<file path="src/rtl/mips_mem_pkg.sv">
// ============================================================================
// Module : mips_mem_pkg
// Brief  : Access-size codes, LSU state encoding and lane helper functions.
// Rev    : 1.0  initial release
// ============================================================================
`default_nettype none

package mips_mem_pkg;

    localparam logic [1:0] SIZE_B = 2'b00;
    localparam logic [1:0] SIZE_H = 2'b01;
    localparam logic [1:0] SIZE_W = 2'b10;
    localparam logic [1:0] SIZE_R = 2'b11;

    typedef enum logic [1:0] {
        ST_IDLE = 2'd0,
        ST_REQ  = 2'd1,
        ST_WAIT = 2'd2,
        ST_DONE = 2'd3
    } lsu_state_e;

    function automatic logic [3:0] be_table(input logic [1:0] size, input logic [1:0] off);
        logic [3:0] be;
        case (size)
            SIZE_B:  be = 4'b0001 << off;
            SIZE_H:  be = off[1] ? 4'b1100 : 4'b0011;
            SIZE_W:  be = 4'b1111;
            default: be = 4'b0000;
        endcase
        return be;
    endfunction

    function automatic logic is_legal(input logic [1:0] size, input logic [1:0] off);
        logic ok;
        case (size)
            SIZE_B:  ok = 1'b1;
            SIZE_H:  ok = ~off[0];
            SIZE_W:  ok = (off == 2'b00);
            default: ok = 1'b0;
        endcase
        return ok;
    endfunction

    // Narrow stores are copied onto every lane so the byte enables alone pick the target.
    function automatic logic [31:0] wdata_lanes(input logic [1:0] size, input logic [31:0] wdata);
        logic [31:0] d;
        case (size)
            SIZE_B:  d = {4{wdata[7:0]}};
            SIZE_H:  d = {2{wdata[15:0]}};
            default: d = wdata;
        endcase
        return d;
    endfunction

endpackage

`default_nettype wire

</file>
<file path="src/rtl/mips_lsu_bridge_if.sv">
// ============================================================================
// Module : mips_lsu_bridge_if
// Brief  : Handshaked data-memory bus between the LSU bridge and memory.
// Rev    : 1.0  initial release
// ============================================================================
`default_nettype none

interface mips_lsu_bridge_if;
    logic        mem_req;
    logic        mem_we;
    logic [31:0] mem_addr;
    logic [3:0]  mem_be;
    logic [31:0] mem_wdata;
    logic        mem_gnt;
    logic        mem_rvalid;
    logic [31:0] mem_rdata;

    modport master (
        output mem_req, mem_we, mem_addr, mem_be, mem_wdata,
        input  mem_gnt, mem_rvalid, mem_rdata
    );

    modport slave (
        input  mem_req, mem_we, mem_addr, mem_be, mem_wdata,
        output mem_gnt, mem_rvalid, mem_rdata
    );
endinterface

`default_nettype wire

</file>
<file path="src/rtl/mips_load_align.sv">
// ============================================================================
// Module : mips_load_align
// Brief  : Selects the addressed byte/half lane of a bus word and extends it.
// Rev    : 1.0  initial release
// ============================================================================
`default_nettype none

module mips_load_align
    import mips_mem_pkg::*;
(
    input  logic [31:0] i_mem_rdata,
    input  logic [1:0]  i_off,
    input  logic [1:0]  i_size,
    input  logic        i_sign_ext,
    output logic [31:0] o_data
);

    logic [31:0] w_shifted;
    logic [7:0]  w_byte;
    logic [15:0] w_half;

    assign w_shifted = i_mem_rdata >> {i_off, 3'b000};
    assign w_byte    = w_shifted[7:0];
    assign w_half    = i_off[1] ? i_mem_rdata[31:16] : i_mem_rdata[15:0];

    always_comb begin
        o_data = 32'h0;
        case (i_size)
            SIZE_B:  o_data = {{24{i_sign_ext & w_byte[7]}}, w_byte};
            SIZE_H:  o_data = {{16{i_sign_ext & w_half[15]}}, w_half};
            SIZE_W:  o_data = i_mem_rdata;
            default: o_data = 32'h0;
        endcase
    end

endmodule

`default_nettype wire

</file>
<file path="src/rtl/mips_lsu_bridge.sv">
// ============================================================================
// Module : mips_lsu_bridge
// Brief  : Load/store unit bridging the single-cycle datapath to a slow bus.
// Rev    : 1.0  initial release
// ============================================================================
`default_nettype none

module mips_lsu_bridge
    import mips_mem_pkg::*;
#(
    parameter int TIMEOUT_CYC = 16
) (
    input  logic                     clk,
    input  logic                     rst,
    input  logic                     req,
    input  logic                     we,
    input  logic [1:0]               size,
    input  logic                     sign_ext,
    input  logic [31:0]              addr,
    input  logic [31:0]              wdata,
    output logic [31:0]              rdata,
    output logic                     stall,
    output logic                     err,
    mips_lsu_bridge_if.master        bus
);

    localparam int               CNT_W     = $clog2(TIMEOUT_CYC + 1);
    localparam logic [CNT_W-1:0] C_TO_LAST = CNT_W'(TIMEOUT_CYC - 1);

    lsu_state_e       r_state;
    lsu_state_e       w_state_nxt;
    logic [1:0]       r_size;
    logic [1:0]       r_off;
    logic             r_sign_ext;
    logic             r_mem_req;
    logic             r_mem_we;
    logic [31:0]      r_mem_addr;
    logic [3:0]       r_mem_be;
    logic [31:0]      r_mem_wdata;
    logic [31:0]      r_rdata;
    logic             r_timeout;
    logic [CNT_W-1:0] r_cnt;

    logic             w_legal;
    logic             w_accept;
    logic             w_capture;
    logic             w_abort;
    logic             w_expired;
    logic             w_busy_nxt;
    logic [31:0]      w_align_data;

    mips_load_align u_align (
        .i_mem_rdata (bus.mem_rdata),
        .i_off       (r_off),
        .i_size      (r_size),
        .i_sign_ext  (r_sign_ext),
        .o_data      (w_align_data)
    );

    assign w_legal   = is_legal(size, addr[1:0]);
    assign w_accept  = (r_state == ST_IDLE) && req && w_legal;
    assign w_expired = (r_cnt == C_TO_LAST);

    always_comb begin
        w_state_nxt = r_state;
        w_capture   = 1'b0;
        w_abort     = 1'b0;
        stall       = 1'b0;
        err         = 1'b0;
        rdata       = 32'h0;
        case (r_state)
            ST_IDLE: begin
                if (req) begin
                    if (w_legal) begin
                        stall       = 1'b1;
                        w_state_nxt = ST_REQ;
                    end else begin
                        // A reset already pending this cycle suppresses the error report.
                        err = rst;
                    end
                end
            end
            ST_REQ: begin
                stall = 1'b1;
                if (bus.mem_gnt) begin
                    if (r_mem_we) begin
                        w_state_nxt = ST_DONE;
                    end else if (bus.mem_rvalid) begin
                        w_capture   = 1'b1;
                        w_state_nxt = ST_DONE;
                    end else begin
                        w_state_nxt = ST_WAIT;
                    end
                end else if (w_expired) begin
                    w_abort     = 1'b1;
                    w_state_nxt = ST_DONE;
                end
            end
            ST_WAIT: begin
                stall = 1'b1;
                if (bus.mem_rvalid) begin
                    w_capture   = 1'b1;
                    w_state_nxt = ST_DONE;
                end else if (w_expired) begin
                    w_abort     = 1'b1;
                    w_state_nxt = ST_DONE;
                end
            end
            ST_DONE: begin
                rdata       = r_rdata;
                err         = r_timeout;
                w_state_nxt = ST_IDLE;
            end
            default: w_state_nxt = ST_IDLE;
        endcase
    end

    assign w_busy_nxt = (w_state_nxt == ST_REQ) || (w_state_nxt == ST_WAIT);

    always_ff @(posedge clk) begin
        if (!rst) begin
            r_state     <= ST_IDLE;
            r_size      <= 2'b00;
            r_off       <= 2'b00;
            r_sign_ext  <= 1'b0;
            r_mem_req   <= 1'b0;
            r_mem_we    <= 1'b0;
            r_mem_addr  <= 32'h0;
            r_mem_be    <= 4'h0;
            r_mem_wdata <= 32'h0;
            r_rdata     <= 32'h0;
            r_timeout   <= 1'b0;
            r_cnt       <= '0;
        end else begin
            r_state   <= w_state_nxt;
            r_mem_req <= (w_state_nxt == ST_REQ);
            if (w_accept) begin
                r_size      <= size;
                r_off       <= addr[1:0];
                r_sign_ext  <= sign_ext;
                r_mem_we    <= we;
                r_mem_addr  <= {addr[31:2], 2'b00};
                r_mem_be    <= be_table(size, addr[1:0]);
                r_mem_wdata <= wdata_lanes(size, wdata);
                r_rdata     <= 32'h0;
                r_timeout   <= 1'b0;
            end
            if (w_capture) begin
                r_rdata <= w_align_data;
            end
            if (w_abort) begin
                r_rdata   <= 32'h0;
                r_timeout <= 1'b1;
            end
            // Counts cycles already spent in REQ/WAIT for the current access.
            if (((r_state == ST_REQ) || (r_state == ST_WAIT)) && w_busy_nxt) begin
                r_cnt <= r_cnt + CNT_W'(1);
            end else begin
                r_cnt <= '0;
            end
        end
    end

    assign bus.mem_req   = r_mem_req;
    assign bus.mem_we    = r_mem_we;
    assign bus.mem_addr  = r_mem_addr;
    assign bus.mem_be    = r_mem_be;
    assign bus.mem_wdata = r_mem_wdata;

endmodule

`default_nettype wire

</file>
<file path="src/flat_wrapper.sv">
// flat-port wrapper written by rule: the top's interface ports become plain ports
module mips_lsu_bridge_flat import mips_mem_pkg::*;
#(
    parameter int TIMEOUT_CYC = 16
)
  (clk, rst, req, we, size, sign_ext, addr, wdata, rdata, stall, err, bus_mem_req, bus_mem_we, bus_mem_addr, bus_mem_be, bus_mem_wdata, bus_mem_gnt, bus_mem_rvalid, bus_mem_rdata);
  mips_lsu_bridge_if bus_i ();
  input  logic clk;
  input  logic rst;
  input  logic req;
  input  logic we;
  input  logic [1:0] size;
  input  logic sign_ext;
  input  logic [31:0] addr;
  input  logic [31:0] wdata;
  output logic [31:0] rdata;
  output logic stall;
  output logic err;
  output wire logic [$bits(bus_i.mem_req)-1:0] bus_mem_req;
  output wire logic [$bits(bus_i.mem_we)-1:0] bus_mem_we;
  output wire logic [$bits(bus_i.mem_addr)-1:0] bus_mem_addr;
  output wire logic [$bits(bus_i.mem_be)-1:0] bus_mem_be;
  output wire logic [$bits(bus_i.mem_wdata)-1:0] bus_mem_wdata;
  input wire logic [$bits(bus_i.mem_gnt)-1:0] bus_mem_gnt;
  input wire logic [$bits(bus_i.mem_rvalid)-1:0] bus_mem_rvalid;
  input wire logic [$bits(bus_i.mem_rdata)-1:0] bus_mem_rdata;
  assign bus_mem_req = bus_i.mem_req;
  assign bus_mem_we = bus_i.mem_we;
  assign bus_mem_addr = bus_i.mem_addr;
  assign bus_mem_be = bus_i.mem_be;
  assign bus_mem_wdata = bus_i.mem_wdata;
  assign bus_i.mem_gnt = bus_mem_gnt;
  assign bus_i.mem_rvalid = bus_mem_rvalid;
  assign bus_i.mem_rdata = bus_mem_rdata;
  mips_lsu_bridge #(.TIMEOUT_CYC(TIMEOUT_CYC)) u_core (.clk(clk), .rst(rst), .req(req), .we(we), .size(size), .sign_ext(sign_ext), .addr(addr), .wdata(wdata), .rdata(rdata), .stall(stall), .err(err), .bus(bus_i));
endmodule
</file>
<file path="config.mk">
export PLATFORM = asap7
export DESIGN_NAME = mips_lsu_bridge_flat
export DESIGN_NICKNAME = d
export VERILOG_FILES = /design/src/rtl/mips_mem_pkg.sv /design/src/rtl/mips_lsu_bridge_if.sv /design/src/rtl/mips_load_align.sv /design/src/rtl/mips_lsu_bridge.sv /design/src/flat_wrapper.sv
export SDC_FILE = /design/constraint.sdc
export NUM_CORES = 1
export LEC_CHECK = 0
export ABC_AREA = 0
export BUFFER_PORTS_ARGS = -buffer_cell BUFx2_ASAP7_75t_R
export CAP_MARGIN = 10
export CORE_ASPECT_RATIO = 1.5
export CORE_UTILIZATION = 30
export CORNER = BC
export CTS_CLUSTER_DIAMETER = 5
export CTS_CLUSTER_SIZE = 14
export DETAILED_ROUTE_END_ITERATION = 16
export PLACE_DENSITY = 0.57
export SYNTH_ARGS = -nofsm -noshare
export SYNTH_HDL_FRONTEND = slang
export SYNTH_SLANG_ARGS = --single-unit
</file>
<file path="constraint.sdc">
# times in ps, capacitances in fF
create_clock -name clk -period 220 [get_ports clk]
set_input_delay 22 -clock clk [delete_from_list [all_inputs] [get_ports clk]]
set_output_delay 22 -clock clk [all_outputs]
set_load 2 [all_outputs]
</file>
<file path="asap7_excerpts/config.mk">
# Some lines of asap7/config.mk
# A value set with ?= is a default, which the design's own settings replace.
export DONT_USE_CELLS          = *x1p*_ASAP7* *xp*_ASAP7*
export DONT_USE_CELLS          += SDF* ICG*
export PLACE_DENSITY ?= 0.60
export MIN_ROUTING_LAYER       ?= M2
export MIN_CLK_ROUTING_LAYER   ?= M4
export MAX_ROUTING_LAYER       ?= M7
</file>
<file path="asap7_excerpts/tech.lef">
# Some lines of asap7/lef/asap7_tech_1x_201209.lef
LAYER M1
  TYPE ROUTING ;
  DIRECTION VERTICAL ;
  PITCH 0.036 ;
  WIDTH 0.018 ;
END M1
LAYER M2
  TYPE ROUTING ;
  DIRECTION HORIZONTAL ;
  WIDTH 0.018 ;
  PITCH 0.045 0.036 ;
END M2
LAYER M3
  TYPE ROUTING ;
  DIRECTION VERTICAL ;
  PITCH 0.036 ;
  WIDTH 0.018 ;
END M3
LAYER M4
  TYPE ROUTING ;
  DIRECTION HORIZONTAL ;
  PITCH 0.048 ;
  WIDTH 0.024 ;
END M4
LAYER M5
  TYPE ROUTING ;
  DIRECTION VERTICAL ;
  PITCH 0.048 ;
  WIDTH 0.024 ;
END M5
LAYER M6
  TYPE ROUTING ;
  DIRECTION HORIZONTAL ;
  PITCH 0.064 ;
  WIDTH 0.032 ;
END M6
LAYER M7
  TYPE ROUTING ;
  DIRECTION VERTICAL ;
  PITCH 0.064 ;
  WIDTH 0.032 ;
  TYPE ROUTING ;
  DIRECTION VERTICAL ;
END M7
# Some lines of asap7/lef/asap7sc7p5t_28_R_1x_220121a.lef
SITE asap7sc7p5t
  CLASS CORE ;
  SIZE 0.054 BY 0.270 ;
END asap7sc7p5t
</file>
<file path="asap7_excerpts/setRC.tcl">
# Some lines of asap7/setRC.tcl
# Resistance in kohm and capacitance in fF, per um of wire. Final timing uses extracted values instead.
set_layer_rc -layer M2 -resistance 4.62311E-02 -capacitance 1.84542E-01
set_layer_rc -layer M3 -resistance 3.63251E-02 -capacitance 1.53955E-01
set_layer_rc -layer M4 -resistance 2.03083E-02 -capacitance 1.89434E-01
set_layer_rc -layer M5 -resistance 1.93005E-02 -capacitance 1.71593E-01
set_layer_rc -layer M6 -resistance 1.18619E-02 -capacitance 1.76146E-01
set_layer_rc -layer M7 -resistance 1.25311E-02 -capacitance 1.47030E-01
set_wire_rc -signal -resistance 3.23151E-02 -capacitance 1.73323E-01
set_wire_rc -clock -resistance 5.13971E-02 -capacitance 1.44549E-01
</file>
<file path="asap7_excerpts/cells.lib">
/* Excerpt of the cell library that the flow read, with its values unchanged. Cells: for some kinds
   of gate, the type with the most total area after synthesis of run 1. It also covers part of the
   worst setup path after synthesis of run 1. Delay tables are given for some arcs of that path, cut
   to the rows and columns near its slews and loads. The other tables are samples, cut to their
   first index points. All files have the units and conditions of the first. Everything else is left
   out. */
/* asap7/lib/NLDM/asap7sc7p5t_AO_RVT_FF_nldm_211120.lib.gz */
library (asap7sc7p5t_AO_RVT_FF_nldm_211120) {
  delay_model : table_lookup;
  capacitive_load_unit (1,ff);
  leakage_power_unit : "1pW";
  time_unit : "1ps";
  voltage_unit : "1V";
  nom_temperature : 0;
  nom_voltage : 0.77;
  operating_conditions (PVT_0P77V_0C) {
    process : 1;
    temperature : 0;
    voltage : 0.77;
  }
  lu_table_template (delay_template_7x7_x1) {
    variable_1 : input_net_transition;
    variable_2 : total_output_net_capacitance;
  }
  cell (AO21x1_ASAP7_75t_R) {
    area : 0.08748;
    leakage_power () {
      value : 82.0151;
    }
    pin (Y) {
      direction : output;
      function : "(A1 * A2) + (B)";
      timing () {
        related_pin : "A1";
        timing_sense : positive_unate;
        timing_type : combinational;
        cell_fall (delay_template_7x7_x1) {
          index_1 ("10, 20");
          index_2 ("0.72, 1.44, 2.88");
          values ( \
            "15.7496, 17.9323, 21.7202", \
            "18.6259, 20.8265, 24.6215" \
          );
        }
      }
    }
    pin (A1) {
      direction : input;
      capacitance : 0.620008;
      rise_capacitance : 0.620008;
      fall_capacitance : 0.611597;
    }
    pin (A2) {
      direction : input;
      capacitance : 0.634173;
      rise_capacitance : 0.634173;
      fall_capacitance : 0.634001;
    }
    pin (B) {
      direction : input;
      capacitance : 0.634463;
      rise_capacitance : 0.626818;
      fall_capacitance : 0.634463;
    }
  }
  cell (AOI211x1_ASAP7_75t_R) {
    area : 0.17496;
    pin (Y) {
      direction : output;
      function : "(!A1 * !B * !C) + (!A2 * !B * !C)";
      timing () {
        related_pin : "A1";
        timing_sense : negative_unate;
        timing_type : combinational;
        cell_fall (delay_template_7x7_x1) {
          index_1 ("40, 80, 160");
          index_2 ("0.72, 1.44, 2.88");
          values ( \
            "16.8629, 20.3469, 26.8467", \
            "21.2204, 25.4828, 32.6533", \
            "27.6055, 32.8625, 41.8516" \
          );
        }
      }
    }
    pin (A1) {
      direction : input;
      capacitance : 0.91577;
      rise_capacitance : 0.9071;
      fall_capacitance : 0.91577;
    }
    pin (A2) {
      direction : input;
      capacitance : 0.997;
      rise_capacitance : 0.981187;
      fall_capacitance : 0.997;
    }
    pin (B) {
      direction : input;
      capacitance : 0.975073;
      rise_capacitance : 0.958762;
      fall_capacitance : 0.975073;
    }
    pin (C) {
      direction : input;
      capacitance : 1.05968;
      rise_capacitance : 1.05968;
      fall_capacitance : 1.05803;
    }
  }
}
/* asap7/lib/NLDM/asap7sc7p5t_INVBUF_RVT_FF_nldm_220122.lib.gz */
library (asap7sc7p5t_INVBUF_RVT_FF_nldm_211120) {
  lu_table_template (delay_template_7x7_x1) {
    variable_1 : input_net_transition;
    variable_2 : total_output_net_capacitance;
  }
  cell (BUFx2_ASAP7_75t_R) {
    area : 0.0729;
    pin (Y) {
      direction : output;
      function : "A";
      timing () {
        related_pin : "A";
        timing_sense : positive_unate;
        timing_type : combinational;
        cell_fall (delay_template_7x7_x1) {
          index_1 ("5, 10, 20, 40");
          index_2 ("2.88, 5.76");
          values ( \
            "15.6055, 19.421", \
            "17.2451, 21.0313", \
            "20.3794, 24.1683", \
            "25.2633, 29.1814" \
          );
        }
      }
    }
    pin (A) {
      direction : input;
      capacitance : 0.577042;
      rise_capacitance : 0.577042;
      fall_capacitance : 0.576706;
    }
  }
  cell (BUFx3_ASAP7_75t_R) {
    area : 0.08748;
    pin (Y) {
      direction : output;
      function : "A";
      timing () {
        related_pin : "A";
        timing_sense : positive_unate;
        timing_type : combinational;
        cell_fall (delay_template_7x7_x1) {
          index_1 ("10, 20, 40, 80");
          index_2 ("5.76, 11.52");
          values ( \
            "18.1104, 22.91", \
            "21.196, 26.0084", \
            "26.0286, 30.9357", \
            "32.795, 37.8172" \
          );
        }
      }
    }
    pin (A) {
      direction : input;
      capacitance : 0.693513;
      rise_capacitance : 0.693366;
      fall_capacitance : 0.693513;
    }
  }
  cell (INVx1_ASAP7_75t_R) {
    area : 0.04374;
    leakage_power () {
      value : 32.6162;
    }
    pin (Y) {
      direction : output;
      function : "!A";
      timing () {
        related_pin : "A";
        timing_sense : negative_unate;
        timing_type : combinational;
        cell_rise (delay_template_7x7_x1) {
          index_1 ("5, 10, 20");
          index_2 ("2.88, 5.76, 11.52, 23.04");
          values ( \
            "10.9386, 18.4988, 33.611, 63.8098", \
            "12.5882, 20.1878, 35.2695, 65.3812", \
            "16.0743, 23.6779, 38.7117, 68.7532" \
          );
        }
      }
    }
    pin (A) {
      direction : input;
      capacitance : 0.683716;
      rise_capacitance : 0.683678;
      fall_capacitance : 0.683716;
    }
  }
}
/* asap7/lib/NLDM/asap7sc7p5t_OA_RVT_FF_nldm_211120.lib.gz */
library (asap7sc7p5t_OA_RVT_FF_nldm_211120) {
  power_lut_template (power_template_7x7_x1) {
    variable_1 : input_transition_time;
    variable_2 : total_output_net_capacitance;
  }
  cell (OA211x2_ASAP7_75t_R) {
    area : 0.11664;
    leakage_power () {
      value : 109.87;
    }
    pin (Y) {
      direction : output;
      function : "(A1 * B * C) + (A2 * B * C)";
      internal_power () {
        related_pin : "C";
        when : "(!A1 * A2 * B)";
        rise_power (power_template_7x7_x1) {
          index_1 ("5, 10, 20");
          index_2 ("1.44, 2.88, 5.76");
          values ( \
            "0.241871, 0.248194, 0.257926", \
            "0.239628, 0.245737, 0.255553", \
            "0.236844, 0.242005, 0.245015" \
          );
        }
      }
    }
    pin (A1) {
      direction : input;
      capacitance : 0.541166;
      rise_capacitance : 0.536639;
      fall_capacitance : 0.541166;
    }
    pin (A2) {
      direction : input;
      capacitance : 0.570419;
      rise_capacitance : 0.570067;
      fall_capacitance : 0.570419;
    }
    pin (B) {
      direction : input;
      capacitance : 0.437017;
      rise_capacitance : 0.437017;
      fall_capacitance : 0.430291;
    }
    pin (C) {
      direction : input;
      capacitance : 0.447261;
      rise_capacitance : 0.447261;
      fall_capacitance : 0.439142;
    }
  }
}
/* asap7/lib/NLDM/asap7sc7p5t_SIMPLE_RVT_FF_nldm_211120.lib.gz */
library (asap7sc7p5t_SIMPLE_RVT_FF_nldm_250407) {
  lu_table_template (delay_template_7x7) {
    variable_1 : input_net_transition;
    variable_2 : total_output_net_capacitance;
  }
  cell (OR2x2_ASAP7_75t_R) {
    area : 0.08748;
    cell_leakage_power : 106.799;
    leakage_power () {
      value : 106.799;
    }
    pin (Y) {
      direction : output;
      function : "(A) + (B)";
    }
    pin (A) {
      direction : input;
      capacitance : 0.574119;
      rise_capacitance : 0.561511;
      fall_capacitance : 0.574119;
    }
    pin (B) {
      direction : input;
      capacitance : 0.572042;
      rise_capacitance : 0.572042;
      fall_capacitance : 0.571471;
    }
  }
  cell (OR4x1_ASAP7_75t_R) {
    area : 0.10206;
    pin (Y) {
      direction : output;
      function : "(A) + (B) + (C) + (D)";
      timing () {
        related_pin : "C";
        timing_sense : positive_unate;
        timing_type : combinational;
        cell_fall (delay_template_7x7) {
          index_1 ("10, 20, 40");
          index_2 ("1.44, 2.88, 5.76");
          values ( \
            "28.7735, 33.4832, 41.4054", \
            "30.5369, 35.2469, 43.1719", \
            "33.6204, 38.3894, 46.3987" \
          );
        }
      }
    }
    pin (A) {
      direction : input;
      capacitance : 0.65693;
      rise_capacitance : 0.65693;
      fall_capacitance : 0.65538;
    }
    pin (B) {
      direction : input;
      capacitance : 0.613645;
      rise_capacitance : 0.602144;
      fall_capacitance : 0.613645;
    }
    pin (C) {
      direction : input;
      capacitance : 0.612334;
      rise_capacitance : 0.599666;
      fall_capacitance : 0.612334;
    }
    pin (D) {
      direction : input;
      capacitance : 0.630443;
      rise_capacitance : 0.61667;
      fall_capacitance : 0.630443;
    }
  }
}
/* asap7/lib/NLDM/asap7sc7p5t_SEQ_RVT_FF_nldm_220123.lib */
library (asap7sc7p5t_SEQ_RVT_FF_nldm_220123) {
  lu_table_template (delay_template_7x7) {
    variable_1 : input_net_transition;
    variable_2 : total_output_net_capacitance;
  }
  power_lut_template (passive_power_template_7x1) {
    variable_1 : input_transition_time;
  }
  cell (DFFHQNx1_ASAP7_75t_R) {
    area : 0.2916;
    leakage_power () {
      value : 150.698;
    }
    pin (QN) {
      direction : output;
      function : "IQN";
      timing () {
        related_pin : "CLK";
        timing_sense : non_unate;
        timing_type : rising_edge;
        cell_fall (delay_template_7x7) {
          index_1 ("5, 10");
          index_2 ("1.44, 2.88");
          values ( \
            "35.789, 41.5655", \
            "37.3171, 43.095" \
          );
        }
      }
    }
    pin (CLK) {
      direction : input;
      capacitance : 0.52201;
      rise_capacitance : 0.517449;
      fall_capacitance : 0.52201;
      internal_power () {
        when : "(!D * !QN)";
        fall_power (passive_power_template_7x1) {
          index_1 ("5, 10");
          values ( \
            "0.729938, 0.724046" \
          );
        }
      }
    }
    pin (D) {
      direction : input;
      capacitance : 0.62135;
      rise_capacitance : 0.62135;
      fall_capacitance : 0.619256;
    }
    ff (IQN,IQNN) {
      clocked_on : "CLK";
      next_state : "!D";
    }
  }
}
</file>
### Word level (Yosys, flattened, before mapping)

Cells that the tools add are included.

| cells by class | value |
|---|---|
| $mul | 0 |
| add/subtract/negate cells | 1 |
| reduce and logical (&&, ||, !) cells | 14 |
| eq/ne operators | 10 |
| multiplexer cells | 33 |
| magnitude comparators | 0 |
| bitwise gates (word level) | 4 |
| shift-type cells | 2 |
| divide/modulo/power cells | 0 |

Operators by type and width:

| kind | count |
|---|---|
| 32-bit 2-to-1 mux | 3 |
| 32-bit one-hot mux with 3 select lines | 1 |
| 32-bit one-hot mux with 2 select lines | 1 |
| 32-bit by 5-bit >> shifter with 8-bit output | 1 |
| 16-bit 2-to-1 mux | 1 |
| 1-bit 2-to-1 mux | 13 |
| 2-bit 2-to-1 mux | 6 |
| 4-bit one-hot mux with 3 select lines | 1 |
| 2-bit equality test (second input constant) | 5 |
| 2-bit by 1-bit equality test with 1-bit output (second input constant) | 4 |
| 2-bit zero test | 4 |
| 1-bit one-hot mux with 2 select lines | 4 |
| 2-bit one-hot mux with 4 select lines | 1 |
| 5-bit by 1-bit adder with 5-bit output (second input constant) | 1 |
| 5-bit by 4-bit equality test with 1-bit output (second input constant) | 1 |
| 4-bit 2-to-1 mux | 1 |
| 2-bit nonzero test | 2 |
| 2-bit OR reduction | 2 |
| 1-bit by 2-bit left shift with 4-bit output (first input constant) | 1 |
| 1-bit logical AND | 3 |
| 1-bit one-hot mux with 3 select lines | 1 |
| 1-bit bitwise AND | 2 |
| 1-bit logical OR | 2 |
| 1-bit NOT | 2 |
| 2-bit AND reduction | 1 |

| word-level totals | value |
|---|---|
| memories | 0 |
| flip-flop bits (word level) | 113 |
| memory bits (read-only) | 0 |
| bits in writable memories | 0 |
| bits in latches | 0 |
| output and inout bits | 104 |
| bits of input ports | 105 |

### Depth between registers and ports, before layout

Gate-level depths: netlist of run 1.

| logic depth | value |
|---|---|
| depth in word-level cells | 9 |
| depth in mapped cells | 7 |

### Cells and area by module

Synthesis of run 1 repeated with hierarchy kept, for this count alone.

| unflattened totals | value |
|---|---|
| cell total of the unflattened synthesis | 687 |
| area, all modules | 85.701 µm² |

By module, submodules not included:

| module | instances | cells each | area an instance (µm²) | sequential area each (µm²) |
|---|---|---|---|---|
| mips_lsu_bridge | 1 | 615 | 77.114 | 32.951 |
| mips_load_align | 1 | 72 | 8.588 | 0.000 |

### Worst setup path after synthesis of run 1

OpenSTA, ideal clock, no wires.

| path | value |
|---|---|
| path kind | reg-to-reg |
| start point | reg u_core.r_off[1] |
| end point | reg u_core.r_rdata[21] |
| stages on the path, launching flop included | 8 |
| arrival | 188.4 ps |
| path slack | 17.7 ps |
| data required time | 206.1 ps |
| setup time | 13.9 ps |
| cells stage by stage | DFFHQNx1 BUFx2 INVx1 AOI211x1 OR4x1 BUFx3 AO21x1 AOI21x1 |

| on the way | value |
|---|---|
| word-level cells in the longest chain between the ends | 4 |
| elaborated cells on any way between the ends | 6 |
| those cells by class | 1 x shift; 3 x mux; 2 x bitwise |

RTL lines:

| element | line | text |
|---|---|---|
| start: declaration | mips_lsu_bridge.sv:33 | `logic [1:0] r_off;` |
| start signal: assignment | mips_lsu_bridge.sv:139 | `r_off <= addr[1:0];` |
| 32-bit by 5-bit >> shifter with 8-bit output / 16-bit 2-to-1 mux (equally long branches) | mips_load_align.sv:22, mips_load_align.sv:24 |  |
| 1-bit bitwise AND, on equally long branches | mips_load_align.sv:29, mips_load_align.sv:30 |  |
| 32-bit one-hot mux with 3 select lines * | mips_load_align.sv:28 | `case (i_size)` |
| 32-bit 2-to-1 mux * | mips_lsu_bridge.sv:148 | `if (w_capture) begin` |
| end signal: assignment | mips_lsu_bridge.sv:149 | `r_rdata <= w_align_data;` |
| end: declaration | mips_lsu_bridge.sv:40 | `logic [31:0] r_rdata;` |

Every way passes the cells marked *; elsewhere a longest branch is shown, timed or not.
A chain may end at the register's enable or synchronous reset.

### Final worst setup path of run 1

| path | value |
|---|---|
| start point | reg u_core.r_state[0] |
| end point | reg u_core.r_cnt[2] |

| on the way | value |
|---|---|
| word-level cells in the longest chain between the ends | 7 |
| elaborated cells on any way between the ends | 16 |
| those cells by class | 5 x eq/ne; 6 x mux; 5 x reduce/logical |

RTL lines:

| element | line | text |
|---|---|---|
| start: declaration | mips_lsu_bridge.sv:30 | `lsu_state_e r_state;` |
| start signal: assignment | mips_lsu_bridge.sv:135 | `r_state <= w_state_nxt;` |
| 2-bit 2-to-1 mux, on equally long branches | mips_lsu_bridge.sv:94, mips_lsu_bridge.sv:104, mips_lsu_bridge.sv:74 |  |
| 2-bit 2-to-1 mux, on equally long branches | mips_lsu_bridge.sv:101, mips_lsu_bridge.sv:73, mips_lsu_bridge.sv:85 |  |
| 2-bit one-hot mux with 4 select lines | mips_lsu_bridge.sv:71 | `case (r_state)` |
| 2-bit by 1-bit equality test with 1-bit output / 2-bit equality test (equally long branches) | mips_lsu_bridge.sv:118 | `assign w_busy_nxt = (w_state_nxt == ST_REQ) \|\| (w_state_nxt == ST_WAIT);` |
| 1-bit logical OR | mips_lsu_bridge.sv:118 |  |
| 1-bit logical AND * | mips_lsu_bridge.sv:156 | `if (((r_state == ST_REQ) \|\| (r_state == ST_WAIT)) && w_busy_nxt) begin` |
| 2-bit AND reduction (no source line) * | - |  |
| end signal: assignment | mips_lsu_bridge.sv:157 | `r_cnt <= r_cnt + CNT_W'(1);` |
| end: declaration | mips_lsu_bridge.sv:42 | `logic [CNT_W-1:0] r_cnt;` |

Marks and branches as above.

### Cells and area after synthesis of run 1, for the excerpt's cell types

Cells by type:

| cell type | count | total area (µm²) |
|---|---|---|
| DFFHQNx1 | 113 | 32.951 |
| OA211x2 | 74 | 8.631 |
| OR2x2 | 70 | 6.124 |
| AO21x1 | 54 | 4.724 |
| INVx1 | 91 | 3.980 |
| BUFx2 | 50 | 3.645 |
| BUFx3 | 5 | 0.437 |
| AOI211x1 | 2 | 0.350 |
| OR4x1 | 2 | 0.204 |
| types not in the excerpt (19) | 244 | 25.078 |
| all cells | 705 | 86.124 |

### Worst setup path after synthesis of run 1, arc by arc

OpenSTA, ideal clock, no wires.

| start of the path | value |
|---|---|
| path kind | reg-to-reg |
| launch clock arrival | 0.0 ps |

Arc by arc:

| cell type | arc | edge in and out | input slew (ps) | fanout | load capacitance (fF) | cell delay (ps) |
|---|---|---|---|---|---|---|
| DFFHQNx1 | CLK -> QN | rise -> fall | 0.0 | 2 | 1.62 | 35.0 |
| BUFx2 | A -> Y | fall -> fall | 18.3 | 10 | 5.68 | 23.5 |
| INVx1 | A -> Y | fall -> rise | 17.2 | 10 | 6.40 | 24.4 |
| AOI211x1 | A1 -> Y | rise -> fall | 40.4 | 1 | 0.61 | 16.4 |
| OR4x1 | C -> Y | fall -> fall | 19.9 | 7 | 4.39 | 39.4 |
| BUFx3 | A -> Y | fall -> fall | 28.1 | 10 | 6.12 | 23.5 |
| AO21x1 | A1 -> Y | fall -> fall | 13.9 | 1 | 1.09 | 18.0 |
| AOI21x1 | A2 -> Y | fall -> rise | 9.1 | 1 | 0.62 | 8.3 |

| end of the path | value |
|---|---|
| arrival | 188.4 ps |
| data required time | 206.1 ps |
| path slack | 17.7 ps |

==> results of run 1 <==
## layout by cell type (no fill, tap or decap), drive strengths merged
master / n
OR3: 38
AO221: 16
OAI22: 8
AND4: 1
AO211: 1
BUF: 425
AO32: 1
AO22: 10
OA21: 7
OA211: 74
OAI21: 12
DFFHQN: 113
NAND2: 34
OR4: 2
AOI211: 2
XNOR2: 1
AND2: 35
TIELO: 2
NOR2: 36
AND3: 5
AOI221: 1
OR2: 70
XOR2: 1
INV: 96
AOI21: 35
AO21: 55
## power by group through the flow
stage	sequential [µW]	combinational, µW	clock [µW]
global placement	927	603	0
finish	904	680	1020
global route	906	712	1060
floorplan	924	450	0
CTS	904	683	1040
detailed placement	926	604	0
## state kept, by name, summed over array words and instances, names as in the netlist
register and count:
u_core.r_rdata 32, u_core.r_cnt 5, u_core.bus.mem_be 4, u_core.r_off 2, u_core.bus.mem_wdata 32, u_core.r_size 2, u_core.bus.mem_we 1, u_core.bus.mem_req 1
u_core.r_timeout 1, u_core.r_state 2, u_core.bus.mem_addr 30, u_core.r_sign_ext 1
## cell usage after synthesis (16+ instances only)
library cell	number	area [µm²]
DFFHQNx1	113	33.0
INVx1	91	3.98
OA211x2	74	8.63
OR2x2	70	6.12
AO21x1	54	4.72
BUFx2	50	3.65
OR3x1	38	3.32
NOR2x1	36	3.15
AND2x2	35	3.06
AOI21x1	35	4.08
NAND2x1	34	2.97
AO221x1	16	2.33
## cell type report
cell class                      count  share of cell area
Multi-Input combinational cell    445               0.368
Sequential cell                   113               0.269
Timing Repair Buffer              398               0.247
Clock buffer                       27              0.0427
Tap cell                          152              0.0362
Inverter                           91              0.0325
Clock inverter                      5             0.00321
Tie cell                            2            0.000714
## worst max-delay path, delay by kind of cell, from the launching register on
kind | cells | cell delay, ps
AO/OA/AOI/OAI | 3 | 63
flip-flops | 1 | 45
buffers and inverters | 2 | 44
AND/OR/NAND/NOR | 2 | 35
## cell families after synthesis
kind of cell              synth area share
AOI/OAI and AO/OA                    0.295
xor gates and xnor gates           0.00372
buffers and inverters               0.0936
DFF                                  0.383
other                             0.000508
and+or+nand+nor                      0.225
## routing by layer
layer	vias to the layer above	GRT usage	share of wire
M1	3105	-	-
M2	3901	0.154	0.35
M3	400	0.182	0.52
M4	119	0.0372	0.089
M5	0	0.0264	0.039
M6	0	0	0
M7	-	0	0
## per-stage QoR
step,setup TNS [ps],utilization,setup WS [ps],total power [µW]
after floorplan,0,-,17.7,1370
after global placement,0,0.369,19.2,1530
after detailed placement,0,0.369,17.1,1530
after CTS,0,0.433,1.39,2620
after global routing,-12.3,0.434,-2.17,2680
final,0,0.434,2.86,2600
## what timing repair did
| action | CTS | global route |
|---|---|---|
| endpoints found under the hold margin | 96 | 0 |
| setup buffers | 4 | 0 |
| resized for setup | 12 | 10 |
| hold buffers | 161 | 0 |
| endpoints found under the setup margin | 34 | 21 |
## path summary, 6_finish.rpt
check,start,endpoint,slack [ps]
worst max-delay path,u_core.r_state[0],u_core.r_cnt[2],3
worst min-delay path,addr[27],u_core.bus.mem_addr[27],3
worst max register to register,u_core.r_state[0],u_core.r_cnt[2],3
worst min register to register,u_core.r_cnt[3],u_core.r_cnt[3],45
==> results.yml, run 1 <==
run_status:
  status: "finished, final reports clean"
timing:
  max_freq_mhz: 4610
  post-route-period-util: 0.987
  slew_headroom: 0.734
  hold_viol_final: 0
  worst-slew-pin-transition_ps: 85.0
  finalMaxSlewViolations: 0
  worst_clock_skew_ps: 4.33
  grt_setup_unrepaired: "true"
  whs_ps: 3.38
  period_minus_slack_ps: 217
  setup_viol: 0
clocking:
  cts_tree: "built"
  cts_buffers: 17
  cts-root-buf: "BUFx4"
  cts.sinks: 113
  cts_buffer_depth: 2
  clkTransAtPathRegs_ps: 11
  clock_latency_ps: 62
  cts_max_level: 4
critical_path:
  critPathKind: "reg -> reg"
  slowest_delay_ps: 45
  cp_max_fo: 35
  crit_chain: "BUFx3, NAND2x1, AOI211x1, BUFx6f, AO211x2, AOI21x1, AND3x1"
  start_kind: "flop"
  cp_slowest_cell: "DFFHQNx2"
  worstSetupEndpointType: "flop"
  required_ps: 272
  crit_arrival_ps: 269
  worst_r2r_path_depth: 7
final_layout:
  antenna_cells: 0
  fin_cells: 1233
  synthToLayoutAreaGrowth_pct: 42.3
  drive_gt1_frac: 0.575
  nets: 1173
  regArea_um2: 33.0
  fillers: 1511
  multi_input_area_um2: 45.2
  design_area_um2: 123
power:
  power.density_nw_per_um2: 21200
  clockPowerShare: 0.391
  p_leak_uw: 0.0793
  seqPwrFrac: 0.347
  comb_power_share: 0.261
  irDropWorstVdd_v: 0.00669
  power_switching_uw: 691
  swShare: 0.266
  internal_power_uw: 1910
floorplanning:
  rows: 76
  coreArea_um2: 283
  dieArea_um2: 360
  die_width_um: 15.8
  boundaryPins: 209
  initial_core_util: 0.305
  die_h_um: 22.8
global_routing:
  grt_pass1_vias: 7412
  grt_pass1_wl_um: 3720
  gr-total-overflow: 0
  grt_max_degree: 45
  grt.total_usage: 0.0824
routing:
  wl_um: 2440
  final_antenna_net_count: 0
  drt_iter0_drc: 154
  wl_m2_um: 854
  wl_m3_um: 1270
  post_drt_via_cell_ratio: 6.10
  drc_errors: 0
  wl_per_cell_um: 1.98
  firstDrtPassIters: 4
  wl_m4_um: 217
  vias: 7525
min_path:
  hold_class: "in -> reg"
  whs_path_depth: 4
synthesis:
  yosysWarnings: 1
  ys_ff_latch: 113
  async_flop_share: 0
  synth_cells: 705
  syn_area_um2: 86.1
  syn_area_per_cell_um2: 0.122
  yosysSeqAreaShare: 0.383
  synth_cell_types: 28
  synthFlopType: "DFFHQNx1"
place:
  placed_cells: 1036
  place_area_um2: 104
  io_buffers: 206
  post-dp-hpwl_um: 1790
  gp_congestion: 0.580
run:
  maxCapViolations: 0
Power figures use the tool's default switching activity.
==> run 2, diff against run 1 <==
--- a/config.mk
+++ b/config.mk
@@ -11,6 +11,7 @@
 export CORE_ASPECT_RATIO = 1.5
 export CORE_UTILIZATION = 30
 export CORNER = BC
+export CTS_BUF_LIST = BUFx8_ASAP7_75t_R
 export CTS_CLUSTER_DIAMETER = 5
 export CTS_CLUSTER_SIZE = 14
 export DETAILED_ROUTE_END_ITERATION = 16
==> run 2 against run 1 <==
Against the previous run: worst setup slack improved by 3.8 ps; combinational power is 8.8% lower; core utilization decreased by 3.8 points; first-iteration DRC count up 9.7%; highest routed layer unchanged; final cell count shrank 10%; clock-buffer cell count shrank 7; clock skew shrank 1.6 ps; largest cell class unchanged; critical path type unchanged; global-route usage down 0.30 points; critical path depth is the same; largest power group is now registers.
==> results.yml, run 2 (synthesis gave the netlist of run 1 again) <==
place:
  place_area_um2: 104
  gp_congestion: 0.580
  post-dp-hpwl_um: 1790
  io_buffers: 206
routing:
  wl_um: 2340
  wl_per_cell_um: 2.11
  drt_iter0_drc: 169
  wl_m3_um: 1180
  routed.top_layer: "M5"
  final_antenna_net_count: 0
  firstDrtPassIters: 3
  wl_m2_um: 829
  vias: 7000
  post_drt_via_cell_ratio: 6.31
  drc_errors: 0
  wl_m4_um: 223
timing:
  hold_viol_final: 0
  final.setup.tns_ps: 0
  worst_clock_skew_ps: 2.70
  max_freq_mhz: 4690
  worst-slew-pin-transition_ps: 83.5
  slew_headroom: 0.739
  period_minus_slack_ps: 213
  post-route-period-util: 0.970
  setup_viol: 0
  finalMaxSlewViolations: 0
  grt_setup_unrepaired: "false"
power:
  irDropWorstVdd_v: 0.00520
  p_total_uw: 2280
  p_leak_uw: 0.0707
  power.density_nw_per_um2: 20400
min_path:
  hold_end: "u_core.r_rdata[28]"
  whs_path_depth: 4
  hold_start: "bus_mem_rdata[28]"
  hold_class: "in -> reg"
final_layout:
  final_common_cell: "BUFx2"
  antenna_cells: 0
  synthToLayoutAreaGrowth_pct: 29.8
  fillers: 1507
  multi_input_area_um2: 45.2
  drive_gt1_frac: 0.517
  layout_common_cells: "BUFx2 (246), DFFHQNx1 (112), INVx1 (93)"
  design_area_um2: 112
  nets: 1049
  regArea_um2: 33.0
clocking:
  cts.sinks: 113
  cts-root-buf: "BUFx8"
  cts_max_level: 4
  cts_tree: "built"
  clock_latency_ps: 47
  cts_buffers: 17
  cts_buffer_depth: 2
  clkTransAtPathRegs_ps: 12
critical_path:
  critPathKind: "reg -> reg"
  r2r_start: "u_core.r_state[0]"
  cp_max_fo: 35
  r2r-end: "u_core.r_cnt[2]"
  cp_slowest_cell: "DFFHQNx2"
  crit_arrival_ps: 253
  worstSetupEndpointType: "flop"
  slowest_delay_ps: 43
  required_ps: 259
  worst_r2r_path_depth: 7
  crit_chain: "BUFx3, NAND2x1, AOI211x1, BUFx6f, AO211x2, AOI21x1, AND3x1"
  reg2reg_setup_slack_ps: 7
  start_kind: "flop"
floorplanning:
  initial_core_util: 0.305
  coreArea_um2: 283
  rows: 76
  dieArea_um2: 360
  die_h_um: 22.8
  die_width_um: 15.8
  boundaryPins: 209
global_routing:
  grt_pass1_vias: 6882
  gr-total-overflow: 0
  grt.total_usage: 0.0794
  grt_max_degree: 45
  grt_pass1_wl_um: 3540
run_status:
  status: "finished, final reports clean"
run:
  maxCapViolations: 0
-- run 2: cell count changes in the layout (fill, tap and decap cells not counted), sizes merged --
cell	delta
BUF	-131
INV	+7
-- run 2: timing repair --
action | 4_1_cts | 5_1_grt
gates resized for setup | 7 | 0
hold buffers | 40 | 0
setup buffers | 1 | 0
setup endpoints to repair | 28 | 0
hold endpoints to repair | 40 | 0
-- run 2: layout make-up --
type,count,share of cell area
well taps,152,0.0397
multi-input cells,445,0.404
flip-flops and latches,113,0.295
inverters,91,0.0356
tie cells,2,0.000783
clock buffers,20,0.0313
clock inverters,12,0.00717
repair buffers,274,0.187
-- run 2: stage by stage --
step	worst slack, ps	util	instances	hold slack [ps]
2_1_floorplan	17.7	-	706	25.7
3_3_place_gp	19.2	0.369	1036	44.4
3_5_place_dp	17.1	0.369	1036	44.5
4_1_cts	3.51	0.396	1109	0.378
5_1_grt	0.162	0.396	1109	2.17
6_report	6.67	0.396	1109	3.98
-- run 2: worst max-delay path by stage --
stage               slack, ps                 end               from  depth (start not counted)
finish                      7     u_core.r_cnt[2]  u_core.r_state[0]                          7
global route              0.2           rdata[24]  u_core.r_state[0]                          5
CTS                         4           rdata[21]  u_core.r_state[0]                          5
detailed placement         17  u_core.r_rdata[24]    u_core.r_cnt[1]                          6
global placement           19  u_core.bus.mem_req            size[0]                          7
floorplan                  18  u_core.r_rdata[21]    u_core.r_off[1]                          7
-- run 2: report_power, final --
| group | switching [µW] | total, µW | leakage, µW | internal [µW] |
|---|---|---|---|---|
| Clock | 332 | 762 | 0.00355 | 430 |
| Sequential | 25.5 | 903 | 0.0185 | 877 |
| Combinational | 300 | 620 | 0.0487 | 320 |
-- run 2: worst max-delay path, delay by kind of cell, from the launching register on --
family                 cells  cell delay [ps]
AND/OR/NAND/NOR            2               35
flip-flops                 1               43
buffers and inverters      2               43
AO/OA/AOI/OAI              3               64
-- run 2: layer usage --
metal	GRT usage	vias up
M1	-	2857
M2	0.150	3648
M3	0.167	376
M4	0.0383	119
M5	0.0307	0
M6	0	0
M7	0	-
==> run 3, diff against run 2 <==
==> constraint.sdc (replaced) <==
# times in ps, capacitances in fF
create_clock -name clk -period 220 [get_ports clk]
set_input_delay 33 -clock clk [delete_from_list [all_inputs] [get_ports clk]]
set_output_delay 33 -clock clk [all_outputs]
set_load 2 [all_outputs]
==> run 3 against run 2 <==
Against the previous run: die area did not move; routed wire length fell by 1.7%; fmax rose by 2.0%; clock power barely moved; via count fell by 2.7%; total power fell by 0.72%; clock-buffer cell count did not move; sequential share of layout area rose by 0.77 points; worst setup slack improved by 4.1 ps; critical path type is now reg -> out; critical endpoint is now rdata[4]; highest routed layer unchanged.
==> results.yml, run 3 (synthesis gave the netlist of run 1 again) <==
run_status:
  status: "finished, final reports clean"
final_layout:
  nets: 1011
  fin_cells: 1071
  regArea_um2: 33.0
  fin_util: 0.386
  fillers: 1497
  layout_common_cells: "BUFx2 (206), DFFHQNx1 (112), INVx1 (93)"
  multi_input_area_um2: 45.1
  antenna_cells: 0
  final_common_cell: "BUFx2"
  drive_gt1_frac: 0.497
  synthToLayoutAreaGrowth_pct: 26.5
critical_path:
  critPathKind: "reg -> out"
  cp_slowest_cell: "DFFHQNx2"
  required_ps: 187
  crit_arrival_ps: 176
  slowest_delay_ps: 43
  crit_chain: "OR2x2, BUFx4f, NOR2x1, BUFx2"
  start_kind: "flop"
  worstSetupEndpointType: "primary output"
  cp_max_fo: 16
  path_buf_inv: 2
  cp_top_family: "flip-flops"
timing:
  finalMaxSlewViolations: 0
  period_minus_slack_ps: 209
  max_freq_mhz: 4780
  setup_viol: 0
  worst_clock_skew_ps: 3.07
  hold_viol_final: 0
  worst-slew-pin-transition_ps: 85.1
  post-route-period-util: 0.951
  grt_setup_unrepaired: "false"
  final.setup.tns_ps: 0
  slew_headroom: 0.734
power:
  p_leak_uw: 0.0688
  clockPowerShare: 0.335
  p_total_uw: 2270
  swShare: 0.287
  power_switching_uw: 651
  comb_power_share: 0.267
  irDropWorstVdd_v: 0.00483
  power.density_nw_per_um2: 20800
  internal_power_uw: 1620
  seqPwrFrac: 0.398
floorplanning:
  coreArea_um2: 283
  boundaryPins: 209
  rows: 76
  dieArea_um2: 360
  initial_core_util: 0.305
  die_width_um: 15.8
  die_h_um: 22.8
routing:
  wl_um: 2300
  drc_errors: 0
  post_drt_via_cell_ratio: 6.36
  final_antenna_net_count: 0
  firstDrtPassIters: 4
  drt_iter0_drc: 137
  wl_per_cell_um: 2.15
  vias: 6808
clocking:
  clkTransAtPathRegs_ps: 12
  cts_max_level: 4
  cts_buffer_depth: 2
  cts_buffers: 17
  cts_tree: "built"
  cts-root-buf: "BUFx8"
  clock_latency_ps: 48
  cts.sinks: 113
global_routing:
  use_m4: 0.0329
  grt_max_degree: 44
  gr-total-overflow: 0
  grt_use_m2: 0.152
  grt_pass1_wl_um: 3500
  use_m3: 0.164
  grt_pass1_vias: 6699
  grt.total_usage: 0.0793
  busiest_layer: "M3"
place:
  io_buffers: 206
  placed_cells: 1037
  gp_congestion: 0.589
  post-dp-hpwl_um: 1760
min_path:
  hold_class: "in -> reg"
run:
  maxCapViolations: 0
run 3: cell types whose count changed in the layout (fill, tap and decap cells not counted):
| cell | before | now |
|---|---|---|
| BUFx2 | 246 | 206 |
| BUFx3 | 19 | 21 |
| INVx2 | 4 | 5 |
| INVx3 | 4 | 2 |
| INVx4 | 1 | 2 |
| OR2x2 | 69 | 70 |
| OR2x6 | 1 | 0 |
run 3: power by group through the flow:
stage	Clock (µW)	Sequential, µW	Combinational [µW]
2_1_floorplan	0	924	450
3_3_place_gp	0	928	603
3_5_place_dp	0	928	603
4_1_cts	776	903	611
5_1_grt	803	905	636
6_report	760	903	606
run 3: worst paths after layout:
check | startpoint | slack [ps] | end | cells past startpoint
worst max-delay path | u_core.r_state[1] | 11 | rdata[4] | 4
worst min-delay path | we | 5 | u_core.bus.mem_we | 2
worst max register to register | u_core.r_state[1] | 15 | u_core.r_rdata[10] | 7
worst min register to register | u_core.r_cnt[3] | 46 | u_core.r_cnt[3] | 2
run 3: metal layers:
metal | vias to the layer above | share of wire | routed length [µm]
M1 | 2781 | - | -
M2 | 3519 | 0.36 | 825
M3 | 377 | 0.50 | 1140
M4 | 131 | 0.088 | 202
M5 | 0 | 0.058 | 133
M6 | 0 | 0 | 0
M7 | - | 0 | 0
run 3: worst reg2reg max path: stages, from the launching register on:
cell and delay, ps:
DFFHQNx2 43, BUFx3 19, NAND2x1 14, AOI211x1 18, BUFx6f 25, BUFx3 38
OR3x1 26, AOI21x1 9
run 3: repair_timing:
action                                  in CTS  in global routing
endpoints found under the hold margin        0                  0
endpoints found under the setup margin      32                  0
gates resized for setup                      3                  0
setup buffers                                2                  0
hold buffers                                 0                  0
run 3: cell type report:
class,count,area share
multi-input combinational,445,0.414
sequential,113,0.303
timing repair buffer,236,0.166
tap,152,0.0407
inverter,91,0.0365
clock buffer,20,0.0321
clock inverter,12,0.00736
tie,2,0.000803
run 3: stage by stage:
stage	worst slack, ps	hold WS [ps]	instance area (µm²)
after floorplan	17.7	36.7	86.2
after global placement	19.8	45.2	104
after detailed placement	18.7	45.0	104
after CTS	8.24	0.785	109
after global routing	1.47	1.17	109
final	10.8	5.29	109
